==> src/rtl/lvds_multilane_tx.sv <==
// N-lane serializing LVDS transmitter core with forwarded clock lane, 1-entry hold buffer and underflow tracking.
// Optional training mode (all lanes send the clock pattern) is enabled by defining LVDS_TX_TRAINING_EN.
module lvds_multilane_tx #(
  parameter int              LANES       = 4,
  parameter int              BITS        = 7,
  parameter logic [BITS-1:0] CLK_PATTERN = 7'b1100011,
  parameter logic [BITS-1:0] IDLE_WORD   = '0,
  parameter bit              MSB_FIRST   = 1'b1
) (
  input  logic                  clk,
  input  logic                  rst,
`ifdef LVDS_TX_TRAINING_EN
  input  logic                  train,
`endif
  input  logic [LANES*BITS-1:0] in_data,
  input  logic                  in_valid,
  output logic                  in_ready,
  output logic [LANES-1:0]      out_lanes,
  output logic                  out_clk,
  output logic                  frame_start,
  output logic                  underflow,
  output logic [15:0]           underflow_cnt
);

  localparam int              CW   = (BITS > 1) ? $clog2(BITS) : 1;
  localparam logic [CW-1:0]   LAST = CW'(BITS - 1);

  // Training words must come out bit-aligned with the clock lane, which is always MSB first.
  function automatic logic [BITS-1:0] f_reverse(input logic [BITS-1:0] w);
    logic [BITS-1:0] r;
    r = '0;
    for (int i = 0; i < BITS; i++) begin
      r[i] = w[BITS-1-i];
    end
    return r;
  endfunction

  localparam logic [BITS-1:0] TRAIN_WORD = MSB_FIRST ? CLK_PATTERN : f_reverse(CLK_PATTERN);

  typedef enum logic [1:0] {
    S_IDLE    = 2'd0,
    S_RUN     = 2'd1,
    S_STARVED = 2'd2
  } state_t;

  state_t                r_state;
  state_t                w_state_next;
  logic [CW-1:0]         r_bit_cnt;
  logic [BITS-1:0]       r_clk_sh;
  logic [BITS-1:0]       r_data_sh [LANES];
  logic [LANES*BITS-1:0] r_hold;
  logic                  r_hold_full;
  logic                  r_underflow;
  logic [15:0]           r_underflow_cnt;

  logic                  w_train;
  logic                  w_load_edge;
  logic                  w_accept;
  logic                  w_take_hold;
  logic                  w_underflow_set;

`ifdef LVDS_TX_TRAINING_EN
  assign w_train = train;
`else
  assign w_train = 1'b0;
`endif

  assign w_load_edge = (r_bit_cnt == LAST);
  assign in_ready    = !w_train && (!r_hold_full || w_load_edge);
  assign w_accept    = in_valid && in_ready;
  assign w_take_hold = w_load_edge && !w_train && r_hold_full;

  always_ff @(posedge clk or posedge rst) begin
    if (rst) begin
      r_bit_cnt <= '0;
    end else if (w_load_edge) begin
      r_bit_cnt <= '0;
    end else begin
      r_bit_cnt <= r_bit_cnt + 1'b1;
    end
  end

  always_ff @(posedge clk or posedge rst) begin
    if (rst) begin
      r_clk_sh <= CLK_PATTERN;
    end else if (w_load_edge) begin
      r_clk_sh <= CLK_PATTERN;
    end else begin
      r_clk_sh <= {r_clk_sh[BITS-2:0], 1'b0};
    end
  end

  assign out_clk     = r_clk_sh[BITS-1];
  assign frame_start = (r_bit_cnt == '0);

  generate
    for (genvar gi = 0; gi < LANES; gi++) begin : g_lane
      logic [BITS-1:0] w_load_word;

      always_comb begin
        w_load_word = IDLE_WORD;
        if (w_train) begin
          w_load_word = TRAIN_WORD;
        end else if (r_hold_full) begin
          w_load_word = r_hold[gi*BITS +: BITS];
        end
      end

      always_ff @(posedge clk or posedge rst) begin
        if (rst) begin
          r_data_sh[gi] <= IDLE_WORD;
        end else if (w_load_edge) begin
          r_data_sh[gi] <= w_load_word;
        end else if (MSB_FIRST) begin
          r_data_sh[gi] <= {r_data_sh[gi][BITS-2:0], 1'b0};
        end else begin
          r_data_sh[gi] <= {1'b0, r_data_sh[gi][BITS-1:1]};
        end
      end

      assign out_lanes[gi] = MSB_FIRST ? r_data_sh[gi][BITS-1] : r_data_sh[gi][0];
    end
  endgenerate

  // An accept while full only happens on the load edge, where the old word drains in the same cycle.
  always_ff @(posedge clk or posedge rst) begin
    if (rst) begin
      r_hold      <= '0;
      r_hold_full <= 1'b0;
    end else if (w_accept) begin
      r_hold      <= in_data;
      r_hold_full <= 1'b1;
    end else if (w_take_hold) begin
      r_hold_full <= 1'b0;
    end
  end

  always_ff @(posedge clk or posedge rst) begin
    if (rst) begin
      r_state <= S_IDLE;
    end else begin
      r_state <= w_state_next;
    end
  end

  always_comb begin
    w_state_next    = r_state;
    w_underflow_set = 1'b0;
    if (w_load_edge && !w_train) begin
      case (r_state)
        S_IDLE: begin
          if (r_hold_full) begin
            w_state_next = S_RUN;
          end
        end
        S_RUN: begin
          if (!r_hold_full) begin
            w_underflow_set = 1'b1;
            w_state_next    = S_STARVED;
          end
        end
        S_STARVED: begin
          if (r_hold_full) begin
            w_state_next = S_RUN;
          end else begin
            w_underflow_set = 1'b1;
          end
        end
        default: w_state_next = S_IDLE;
      endcase
    end
  end

  always_ff @(posedge clk or posedge rst) begin
    if (rst) begin
      r_underflow     <= 1'b0;
      r_underflow_cnt <= '0;
    end else begin
      r_underflow <= w_underflow_set;
      if (w_underflow_set && (r_underflow_cnt != 16'hFFFF)) begin
        r_underflow_cnt <= r_underflow_cnt + 16'd1;
      end
    end
  end

  assign underflow     = r_underflow;
  assign underflow_cnt = r_underflow_cnt;

endmodule

==> config.mk <==
export PLATFORM = ihp-sg13g2
export DESIGN_NAME = lvds_multilane_tx
export DESIGN_NICKNAME = d
export VERILOG_FILES = /design/src/rtl/lvds_multilane_tx.sv
export SDC_FILE = /design/constraint.sdc
export NUM_CORES = 1
export LEC_CHECK = 0
export ABC_AREA = 1
export BUFFER_PORTS_ARGS = -buffer_cell sg13g2_buf_4
export CORE_MARGIN = 20
export CORE_UTILIZATION = 40
export CTS_BUF_LIST = sg13g2_buf_16
export DETAILED_ROUTE_END_ITERATION = 16
export HOLD_SLACK_MARGIN = 0.05
export SLEW_MARGIN = 20
export SYNTH_ARGS = -nofsm -noshare
export SYNTH_HDL_FRONTEND = slang
export SYNTH_SLANG_ARGS = --single-unit
==> constraint.sdc <==
create_clock -name clk -period 4.6 [get_ports clk]
set_clock_uncertainty 0.1 [all_clocks]
set_input_delay 0.46 -clock clk [delete_from_list [all_inputs] [get_ports clk]]
set_output_delay 0.46 -clock clk [all_outputs]
set_load 0.05 [all_outputs]
# Yosys cells after proc, flatten, opt, wreduce, memory -nomap -nowiden
# Cells that the tools add are included.
# word_totals
reg_bits	86
latchBits	0
ram_bits	0
mem_bits_ro	0
in_bits	31
out_inout_bits	24
word_cells	48
memories	0
# op_classes
addsub	2
mul	0
n_div	0
magnitude_cmp	0
eq_ne	6
shifts	0
mux	18
bitwise_logic	0
reduce_logical	11
# op_table
cell	n
7-bit 2-to-1 mux	9
16-bit by 1-bit adder with 16-bit output, second input constant	1
16-bit inequality test, second input constant	1
1-bit 2-to-1 mux	5
2-bit 2-to-1 mux	2
2-bit case mux with 2 select lines	1
2-bit OR reduction	2
3-bit by 1-bit adder with 3-bit output, second input constant	1
3-bit equality test, second input constant	1
1-bit logical AND	3
3-bit zero test	1
3-bit 2-to-1 mux	1
3-bit AND reduction	1
2-bit by 1-bit equality test with 1-bit output, second input constant	1
2-bit equality test, second input constant	1
2-bit zero test	1
2-bit by 1-bit inequality test with 1-bit output, second input constant	1
2-bit inequality test, second input constant	1
2-bit nonzero test	1
1-bit zero test	1
1-bit logical OR	1

# Longest topological paths before layout
# Gate-level depths: netlist of run 1.
# logic_depth
ltp_word	5
depth_mapped	11
mapped_depth_nobuf	10

# Worst setup path after synthesis of run 1
# OpenSTA, ideal clock, no wires.
# synth_path
kind	register to register
start	register r_underflow_cnt[0] (netlist: underflow_cnt[0])
end	register r_underflow_cnt[9] (netlist: underflow_cnt[9])
setup_time_ns	0.122
arrival_time_ns	1.776
setup_slack_ns	2.603
stages_incl_launch_ff	12
n_path_buf	1
period_less_slack_ns	1.997
cell_sequence	dfrbpq_1 nand2_2 nor3_2 nand4_1 nor3_2 nand3_1 nor3_2 nand3_1 nand2_2 buf_8 nand2_2 nand2_1
# synth_via
elab_chain_cells	2
elab_cells_between_ends	3
classes_between	add/sub: 1; eq/ne: 1; reduce/logical: 1
# synth_lines
element	line_no	rtl
start: declaration	54	logic [15:0] r_underflow_cnt;
start signal: assignment	181	r_underflow_cnt <= r_underflow_cnt + 16'd1;
parallel branches: the longest is 2 deep, another holds 16-bit by 1-bit adder with 16-bit output	-	
# Several ways; the timed one is not identified.
# A chain may end at the register's enable or synchronous reset.

# Worst setup path after layout of run 1
# layout_path
start	register r_underflow_cnt[0] (netlist: underflow_cnt[0])
end	register r_underflow_cnt[1] (netlist: underflow_cnt[1])
# The elaborated chain is that of the path after synthesis.

==> results of run 1 <==
==> state kept, by name, indices dropped and copies added, names as in the netlist <==
name and flops:
r_hold 28, r_data_sh 24, underflow_cnt 16, r_clk_sh 7
out_lanes 4, r_bit_cnt 3, r_state 2, r_hold_full 1
underflow 1
==> layout make-up <==
type | count | area (um2) | area share
multi-input cells | 205 | 1830 | 0.225
flip-flops and latches | 86 | 4210 | 0.518
clock buffers | 17 | 771 | 0.0948
clock inverters | 10 | 54.4 | 0.00669
repair buffers | 85 | 1010 | 0.124
inverters | 47 | 256 | 0.0314
==> metal layers <==
metal   global-route usage  share of wire  vias up  wire, um
Metal4                   0         0.0026        0        25
Metal5                   0              0        -         0
Metal1                   -              -     1367         -
Metal2               0.118           0.52     1013      4920
Metal3              0.0866           0.48        4      4560
==> worst max-delay path: stages, from the launching register on <==
cell and delay (ns):
dfrbpq_1 0.25, nand2_2 0.10, nor3_2 0.13, nand4_1 0.25
nor3_2 0.18, nand3_1 0.22, nor3_2 0.18, nand3_1 0.28
nand2_2 0.15, buf_1 0.26, nand2_2 0.08, nand2_1 0.04
==> synthesized netlist by cell type <==
cell type,instances,area share
nand2_1,51,0.057
and2_1,1,0.0014
buf_8,1,0.0037
mux2_1,4,0.011
dfrbpq_1,86,0.65
xor2_1,4,0.0090
inv_1,47,0.040
nand2b_1,1,0.0014
nand3_1,17,0.024
xnor2_1,4,0.0090
buf_1,16,0.018
nor2_1,36,0.041
nor2b_1,9,0.013
nor3_2,3,0.0076
a21oi_1,28,0.039
nor4_1,1,0.0017
a21o_1,1,0.0020
buf_2,1,0.0014
o21ai_1,28,0.039
nand2_2,12,0.020
nor3_1,3,0.0042
or2_1,1,0.0014
nand4_1,1,0.0017
==> cells by family (layout without fill, tap and decap cells) <==
kind of cell,after synthesis,after routing,synth area share
compound gates,57,57,0.0807
xor+xnor,8,8,0.0180
flops,86,86,0.653
buf+inv,65,159,0.0627
mux,4,4,0.0113
simple gates,136,136,0.174
==> power by group through the flow <==
stage,Sequential (uW),Clock (uW),Combinational (uW)
finish,1130,770,125
global route,1130,812,139
CTS,1130,783,128
detailed placement,1130,0,127
global placement,1130,0,124
floorplan,1140,0,71.7
==> stage by stage <==
step | hold WS [ns] | instance area [um2] | util
after global placement | 0.126 | 7310 | 0.477
final | 0.130 | 8140 | 0.531
after detailed placement | 0.125 | 7310 | 0.477
after CTS | 0.132 | 8140 | 0.531
after floorplan | 0.119 | 6450 | -
after global routing | 0.147 | 8140 | 0.531
==> path summary, 6_finish.rpt <==
path	endpoint	slack, ns	start	cells after the start
setup / recovery	underflow_cnt[1]	2.27	underflow_cnt[0]	11
hold / removal	r_clk_sh[5]	0.13	r_clk_sh[4]	1
min in group asynchronous	underflow_cnt[6]	0.46	rst	2
setup reg to reg	underflow_cnt[1]	2.27	underflow_cnt[0]	11
hold reg to reg	r_clk_sh[5]	0.13	r_clk_sh[4]	1
max in group asynchronous	r_data_sh[22]	2.97	rst	6
==> flow_metrics.py, run 1 <==
metrics = {
    "clocking": {
        "cts_tree": "built",
        "insertion_delay_ns": 0.21,
        "cts_buffers": 17,
        "clkTransAtPathRegs_ns": 0.02,
        "cts-root-buf": "buf_16",
        "cts_hold_buf": 0,
        "cts_buffer_depth": 2,
        "cts.sinks": 86,
        "cts_setup_buffers": 0,
        "cts_resized": 0,
        "htreeDepth": 4,
    },
    "grt": {
        "grt_pass1_vias": 2635,
        "grt_pass1_wl_um": 15900,
        "grt-ovfl-total": 0,
        "grt_usage": 0.0503,
        "antenna_found_initial": 0,
        "grt_max_degree": 17,
    },
    "logic_synthesis": {
        "syn-instance-count": 356,
        "synth_fp_nets": 387,
        "seq_area_frac_synth": 0.653,
        "syn_area_um2": 6450,
        "ys_seq_elements": 86,
        "avgSynthCellArea_um2": 18.1,
        "synth.distinct_cells": 23,
        "ys_warn_count": 1,
    },
    "routing": {
        "drc": 0,
        "dr_total_vias": 2384,
        "via_per_inst": 5.30,
        "drt-pass1-iter-count": 4,
        "ant_nets": 0,
        "drt_wl_total_um": 9510,
        "post_drt_wl_per_cell_um": 21.1,
        "first_iter_violations": 113,
    },
    "pwr": {
        "total_power_uw": 2020,
        "ir_worst_vdd_mv": 5.61,
        "power.net_switching_uw": 321,
        "pwr-share-seq": 0.557,
        "p_int_uw": 1700,
        "p_clk_frac": 0.381,
        "pwr_density_cell_nw_per_um2": 248,
        "p_leak_uw": 0.511,
        "netSwitchingFraction": 0.159,
        "p_comb_frac": 0.062,
    },
    "sta": {
        "setup_ws_ns": 2.27,
        "finalHoldViolCount": 0,
        "rsz0062_at_grt": "no",
        "finalSetupViolations": 0,
        "period_share": 0.506,
        "finalMaxSlewViolations": 0,
        "maxSlewHeadroom": 0.729,
        "max_freq_mhz": 430,
        "fin_setup_tns_ns": 0,
        "drv_fanout": 1,
        "min_period_ns": 2.33,
        "worst_pin_slew_ns": 0.679,
    },
    "layout": {
        "num-nets-final": 473,
        "layout_commonest_cell": "dfrbpq_1",
        "syn2layout_area_growth_pct": 26.1,
        "layout-drive-gt1-share": 0.191,
        "layout_common_cells": "dfrbpq_1 (86), inv_1 (57), buf_4 (54), nand2_1 (51), nor2_1 (36)",
        "final.fill_count": 829,
        "stdcell_count": 450,
        "diodes": 0,
    },
    "worst_setup_path": {
        "crit_path_end_kind": "register",
        "critPathKind": "register to register",
        "crit_arrival_ns": 2.31,
        "start_kind": "register",
        "crit_fanout": 8,
        "crit_required_ns": 4.59,
    },
    "placement": {
        "gp_congestion": 0.498,
        "dp_hpwl_um": 7170,
        "placed_cells": 423,
        "pre_cts_slack_ns": 2.27,
        "portBuffers": 54,
    },
    "run_status": {
        "status": "finished with violations",
        "violations": "fanout limit",
    },
    "floorplanning": {
        "boundaryPins": 55,
        "die_w_um": 167,
        "die-area_um2": 27900,
        "start_util": 0.421,
        "die_h_um": 167,
        "coreArea_um2": 15300,
        "tap_cells": 0,
        "rows": 32,
    },
    "hold_path": {
        "hold_path_class": "register to register",
    },
    "run": {
        "maxCapViolations": 0,
    },
}
Note: power is estimated with default switching activity, not from simulation.
==> run 2, diff against run 1 <==
clock period = 2.1 ns   (was 4.6 ns; I/O delays follow)
==> run 2 against run 1 <==
The flow still finishes with violations (fanout limit). Global-route usage about the same. Critical path depth grew 1. Sequential cell count did not move. Largest power group unchanged. Register-to-register slack worse by 2.1 ns. Design area increased by 1.4%. Power grew 120%. Highest routed layer unchanged. Count of clock-buffer cells in the layout did not move. Hold slack got worse by 0.058 ns. Sequential share of layout area fell by 0.70 points. Worst setup slack worse by 2.1 ns. Largest cell class unchanged.
==> flow_metrics.py, run 2 (synthesis results as in run 1) <==
metrics = {
    "layout": {
        "final_area_um2": 8250,
        "diodes": 0,
        "syn2layout_area_growth_pct": 27.8,
        "largest_register": "r_hold",
        "num-nets-final": 485,
        "largest_reg_flops": 28,
        "layout_common_cells": "dfrbpq_1 (86), inv_1 (57), buf_4 (56), nand2_1 (51)",
        "layout_commonest_cell": "dfrbpq_1",
        "final.fill_count": 823,
        "layout-drive-gt1-share": 0.201,
    },
    "sta": {
        "period_share": 0.926,
        "hold_slack_ns": 0.0725,
        "maxSlewHeadroom": 0.898,
        "drv_fanout": 1,
        "max_freq_mhz": 514,
        "setup_ws_ns": 0.156,
        "finalSetupViolations": 0,
        "finalHoldViolCount": 0,
        "fin_setup_tns_ns": 0,
        "min_period_ns": 1.94,
        "finalMaxSlewViolations": 0,
        "worst_pin_slew_ns": 0.256,
    },
    "grt": {
        "antenna_found_initial": 0,
        "use_metal2": 0.125,
        "grt_pass1_vias": 2575,
        "grt-busiest-layer": "Metal2",
        "grt_max_degree": 17,
        "grt-ovfl-total": 0,
        "grt.metal4_usage": 0,
        "grt_pass1_wl_um": 16300,
        "grt_usage": 0.0507,
        "grt_use_metal3": 0.0827,
    },
    "routing": {
        "via_per_inst": 5.22,
        "dr_total_vias": 2413,
        "drt_wl_total_um": 10000,
        "ant_nets": 0,
        "drc": 0,
        "first_iter_violations": 66,
        "drt-pass1-iter-count": 4,
        "post_drt_wl_per_cell_um": 21.7,
    },
    "pwr": {
        "pwr_density_cell_nw_per_um2": 537,
        "netSwitchingFraction": 0.159,
        "ir_worst_vdd_mv": 7.78,
        "p_clk_frac": 0.381,
        "pwr-share-seq": 0.557,
        "power.net_switching_uw": 705,
        "p_comb_frac": 0.062,
        "p_leak_uw": 0.507,
        "p_int_uw": 3720,
    },
    "clocking": {
        "clkTransAtPathRegs_ns": 0.02,
        "cts_buffers": 17,
        "htreeDepth": 4,
        "cts_tree": "built",
        "cts-root-buf": "buf_16",
        "cts.sinks": 86,
        "cts_buffer_depth": 2,
        "insertion_delay_ns": 0.21,
    },
    "floorplanning": {
        "rows": 32,
        "start_util": 0.421,
        "boundaryPins": 55,
        "die_w_um": 167,
        "coreArea_um2": 15300,
        "die-area_um2": 27900,
        "die_h_um": 167,
        "tap_cells": 0,
    },
    "run": {
        "maxCapViolations": 0,
    },
    "run_status": {
        "violations": "fanout limit",
        "status": "finished with violations",
    },
    "placement": {
        "post_dp_cell_area_um2": 7370,
        "dp_hpwl_um": 7320,
        "gp_congestion": 0.501,
        "pre_cts_slack_ns": 0.0294,
        "portBuffers": 54,
    },
    "worst_setup_path": {
        "worstSetupStartpoint": "underflow_cnt[0]",
        "start_kind": "register",
        "critPathKind": "register to register",
        "crit_fanout": 8,
        "r2r-start": "underflow_cnt[0]",
        "crit_path_end_kind": "register",
        "crit_required_ns": 2.09,
        "crit_arrival_ns": 1.94,
    },
    "hold_path": {
        "min-delay-start": "in_data[19]",
        "hold_path_class": "input port to register",
    },
}
## run 2: changes by cell type in the layout (fill, tap and decap cells not counted), sizes merged
cell	before	now
buf	102	114
## run 2: area by class of cell
class	count	area, um2	share of cell area
sequential	86	4210	0.511
clock buffer	17	771	0.0935
timing repair buffer	97	1120	0.136
inverter	47	256	0.0310
multi-input combinational	205	1830	0.222
clock inverter	10	54.4	0.00660
## run 2: power groups by stage
stage          clock, uW  combinational (uW)  sequential, uW
3_3_place_gp           0                 273            2480
4_1_cts             1710                 281            2470
2_1_floorplan          0                 157            2500
3_5_place_dp           0                 279            2480
6_report            1690                 276            2470
5_1_grt             1770                 308            2480
## run 2: final timing paths
kind                       slack, ns               end  cells past startpoint
min in group asynchronous       0.22      out_lanes[3]                      2
max in group asynchronous       1.14        r_hold[23]                      4
setup reg to reg                0.16  underflow_cnt[5]                     12
setup / recovery                0.16  underflow_cnt[5]                     12
hold reg to reg                 0.14       r_clk_sh[5]                      1
hold / removal                  0.07        r_hold[19]                      3
## run 2: critical path, stage by stage (launching register included)
cell      delay (ns)
dfrbpq_1        0.24
nand2_2         0.10
nor3_2          0.16
nand4_1         0.15
buf_2           0.13
nor3_2          0.14
nand3_1         0.16
nor3_2          0.13
nand3_1         0.13
nand2_2         0.12
buf_4           0.16
nand2_2         0.05
nand2_1         0.03
## run 2: repair_timing
item | in CTS | in global routing
resized for setup | 0 | 3
setup buffers | 0 | 5
hold buffers | 0 | 0
setup endpoints to repair | 0 | 14
## run 2: through the flow
step / std cells / power, uW / util
5_1_grt: 462 / 4550 / 0.538
3_3_place_gp: 430 / 2750 / 0.481
3_5_place_dp: 430 / 2760 / 0.481
2_1_floorplan: 356 / 2660 / -
6_report: 462 / 4430 / 0.538
4_1_cts: 457 / 4460 / 0.535
## run 2: layer usage
metal / wire (um) / part of all wire
Metal5: 0 / 0
Metal4: 55 / 0.0055
Metal3: 4480 / 0.45
Metal2: 5480 / 0.55
==> run 3, diff against run 2 <==
CORE_ASPECT_RATIO = 0.7   (was unset)
CORE_UTILIZATION = 50   (was 40)
MAX_ROUTING_LAYER = Metal4   (was unset)
PLACE_DENSITY = 0.77   (was unset)
==> run 3 against run 2 <==
The flow still finishes with violations (fanout limit). Largest power group unchanged. Sequential power is essentially flat. Critical path type unchanged. Critical path depth shrank 1. Utilization grew 13 points.
==> flow_metrics.py, run 3 (synthesis results as in run 1) <==
metrics = {
    "run_status": {
        "status": "finished with violations",
        "violations": "fanout limit",
    },
    "grt": {
        "grt_pass1_wl_um": 15800,
        "grt-ovfl-total": 0,
        "grt_max_degree": 17,
        "grt_pass1_vias": 2577,
        "grt_usage": 0.0823,
        "antenna_found_initial": 0,
    },
    "sta": {
        "period_share": 0.918,
        "max_freq_mhz": 519,
        "worst_pin_slew_ns": 0.337,
        "finalHoldViolCount": 0,
        "fin_setup_tns_ns": 0,
        "hold_slack_ns": 0.0702,
        "maxSlewHeadroom": 0.866,
        "min_period_ns": 1.93,
        "drv_fanout": 1,
        "finalSetupViolations": 0,
        "finalMaxSlewViolations": 0,
    },
    "routing": {
        "ant_nets": 0,
        "via_per_inst": 5.21,
        "drt-pass1-iter-count": 4,
        "dr_total_vias": 2407,
        "post_drt_wl_per_cell_um": 21.1,
        "drc": 0,
        "first_iter_violations": 90,
        "drt_wl_total_um": 9740,
    },
    "clocking": {
        "cts_tree": "built",
        "cts_resized": 0,
        "clkTransAtPathRegs_ns": 0.02,
        "cts_hold_buf": 0,
        "htreeDepth": 4,
        "cts-root-buf": "buf_16",
        "cts_setup_buffers": 0,
        "cts_buffer_depth": 2,
        "insertion_delay_ns": 0.22,
        "cts.sinks": 86,
        "cts_buffers": 17,
    },
    "layout": {
        "diodes": 0,
        "stdcell_count": 462,
        "syn2layout_area_growth_pct": 27.6,
        "num-nets-final": 485,
        "final_area_um2": 8230,
        "largest_register": "r_hold",
        "fin_util": 0.670,
        "largest_reg_flops": 28,
        "layout-drive-gt1-share": 0.195,
        "layout_commonest_cell": "dfrbpq_1",
        "layout_common_cells": "dfrbpq_1 (86), inv_1 (57), buf_4 (54), nand2_1 (51), buf_1 (39)",
        "final.fill_count": 561,
    },
    "floorplanning": {
        "die_h_um": 135,
        "coreArea_um2": 12300,
        "rows": 24,
        "die_w_um": 176,
        "tap_cells": 0,
        "start_util": 0.525,
        "boundaryPins": 55,
        "die-area_um2": 23700,
    },
    "pwr": {
        "p_leak_uw": 0.322,
        "p_comb_frac": 0.062,
        "pwr-share-seq": 0.558,
        "p_int_uw": 3720,
        "ir_worst_vdd_mv": 9.64,
        "p_clk_frac": 0.380,
        "netSwitchingFraction": 0.158,
        "pwr_density_cell_nw_per_um2": 537,
        "power.net_switching_uw": 699,
    },
    "placement": {
        "dp_hpwl_um": 7450,
        "gp_congestion": 0.612,
        "portBuffers": 54,
        "placed_cells": 432,
        "post_dp_cell_area_um2": 7380,
    },
    "worst_setup_path": {
        "critPathKind": "register to register",
        "crit_arrival_ns": 1.92,
        "crit_fanout": 8,
        "start_kind": "register",
        "crit_path_end_kind": "register",
        "crit_required_ns": 2.09,
    },
    "hold_path": {
        "hold_path_class": "input port to register",
    },
    "run": {
        "maxCapViolations": 0,
    },
}
-- run 3: cell count changes in the layout (fill, tap and decap cells not counted) --
cell | before | now
buf_2 | 5 | 4
buf_1 | 36 | 39
buf_4 | 56 | 54
-- run 3: through the flow --
step	total power, uW	setup WS [ns]
global placement	2750	0.258
CTS	4450	0.171
detailed placement	2760	0.184
finish	4420	0.171
floorplan	2660	0.0941
global route	4540	-0.0101
-- run 3: metal layers --
metal   GRT usage  routed length, um
Metal2      0.146               5310
Metal3     0.0964               4370
Metal5          -                  0
Metal4          0                 56
-- run 3: final timing paths --
check	slack, ns	depth (start not counted)	end	startpoint
max in group asynchronous	1.10	5	out_lanes[1]	rst
worst max register to register	0.17	11	underflow_cnt[5]	underflow_cnt[0]
worst min register to register	0.13	1	r_clk_sh[5]	r_clk_sh[4]
min in group asynchronous	0.20	2	r_clk_sh[5]	rst
worst min-delay path	0.07	3	r_hold[18]	in_data[18]
worst max-delay path	0.17	11	underflow_cnt[5]	underflow_cnt[0]
-- run 3: final cells by class --
class	instances	area, um2	area share
multi-input cells	205	1830	0.223
clock inverters	10	54.4	0.00661
flip-flops and latches	86	4210	0.512
clock buffers	17	771	0.0937
repair buffers	97	1100	0.134
inverters	47	256	0.0311
-- run 3: power by group through the flow --
| stage | clock (uW) | sequential, uW | combinational [uW] |
|---|---|---|---|
| floorplan | 0 | 2500 | 157 |
| global placement | 0 | 2480 | 271 |
| detailed placement | 0 | 2480 | 278 |
| CTS | 1700 | 2470 | 280 |
| global route | 1760 | 2480 | 306 |
| finish | 1680 | 2470 | 275 |
-- run 3: worst max-delay path, stage by stage, from the launching register on --
cell and delay (ns):
dfrbpq_1 0.24, nand2_2 0.09, nor3_2 0.14, nand4_1 0.21, nor3_2 0.15, nand3_1 0.13, nor3_2 0.16, nand3_1 0.15
buf_1 0.15, buf_1 0.16, nand3_1 0.06, nand2_1 0.06
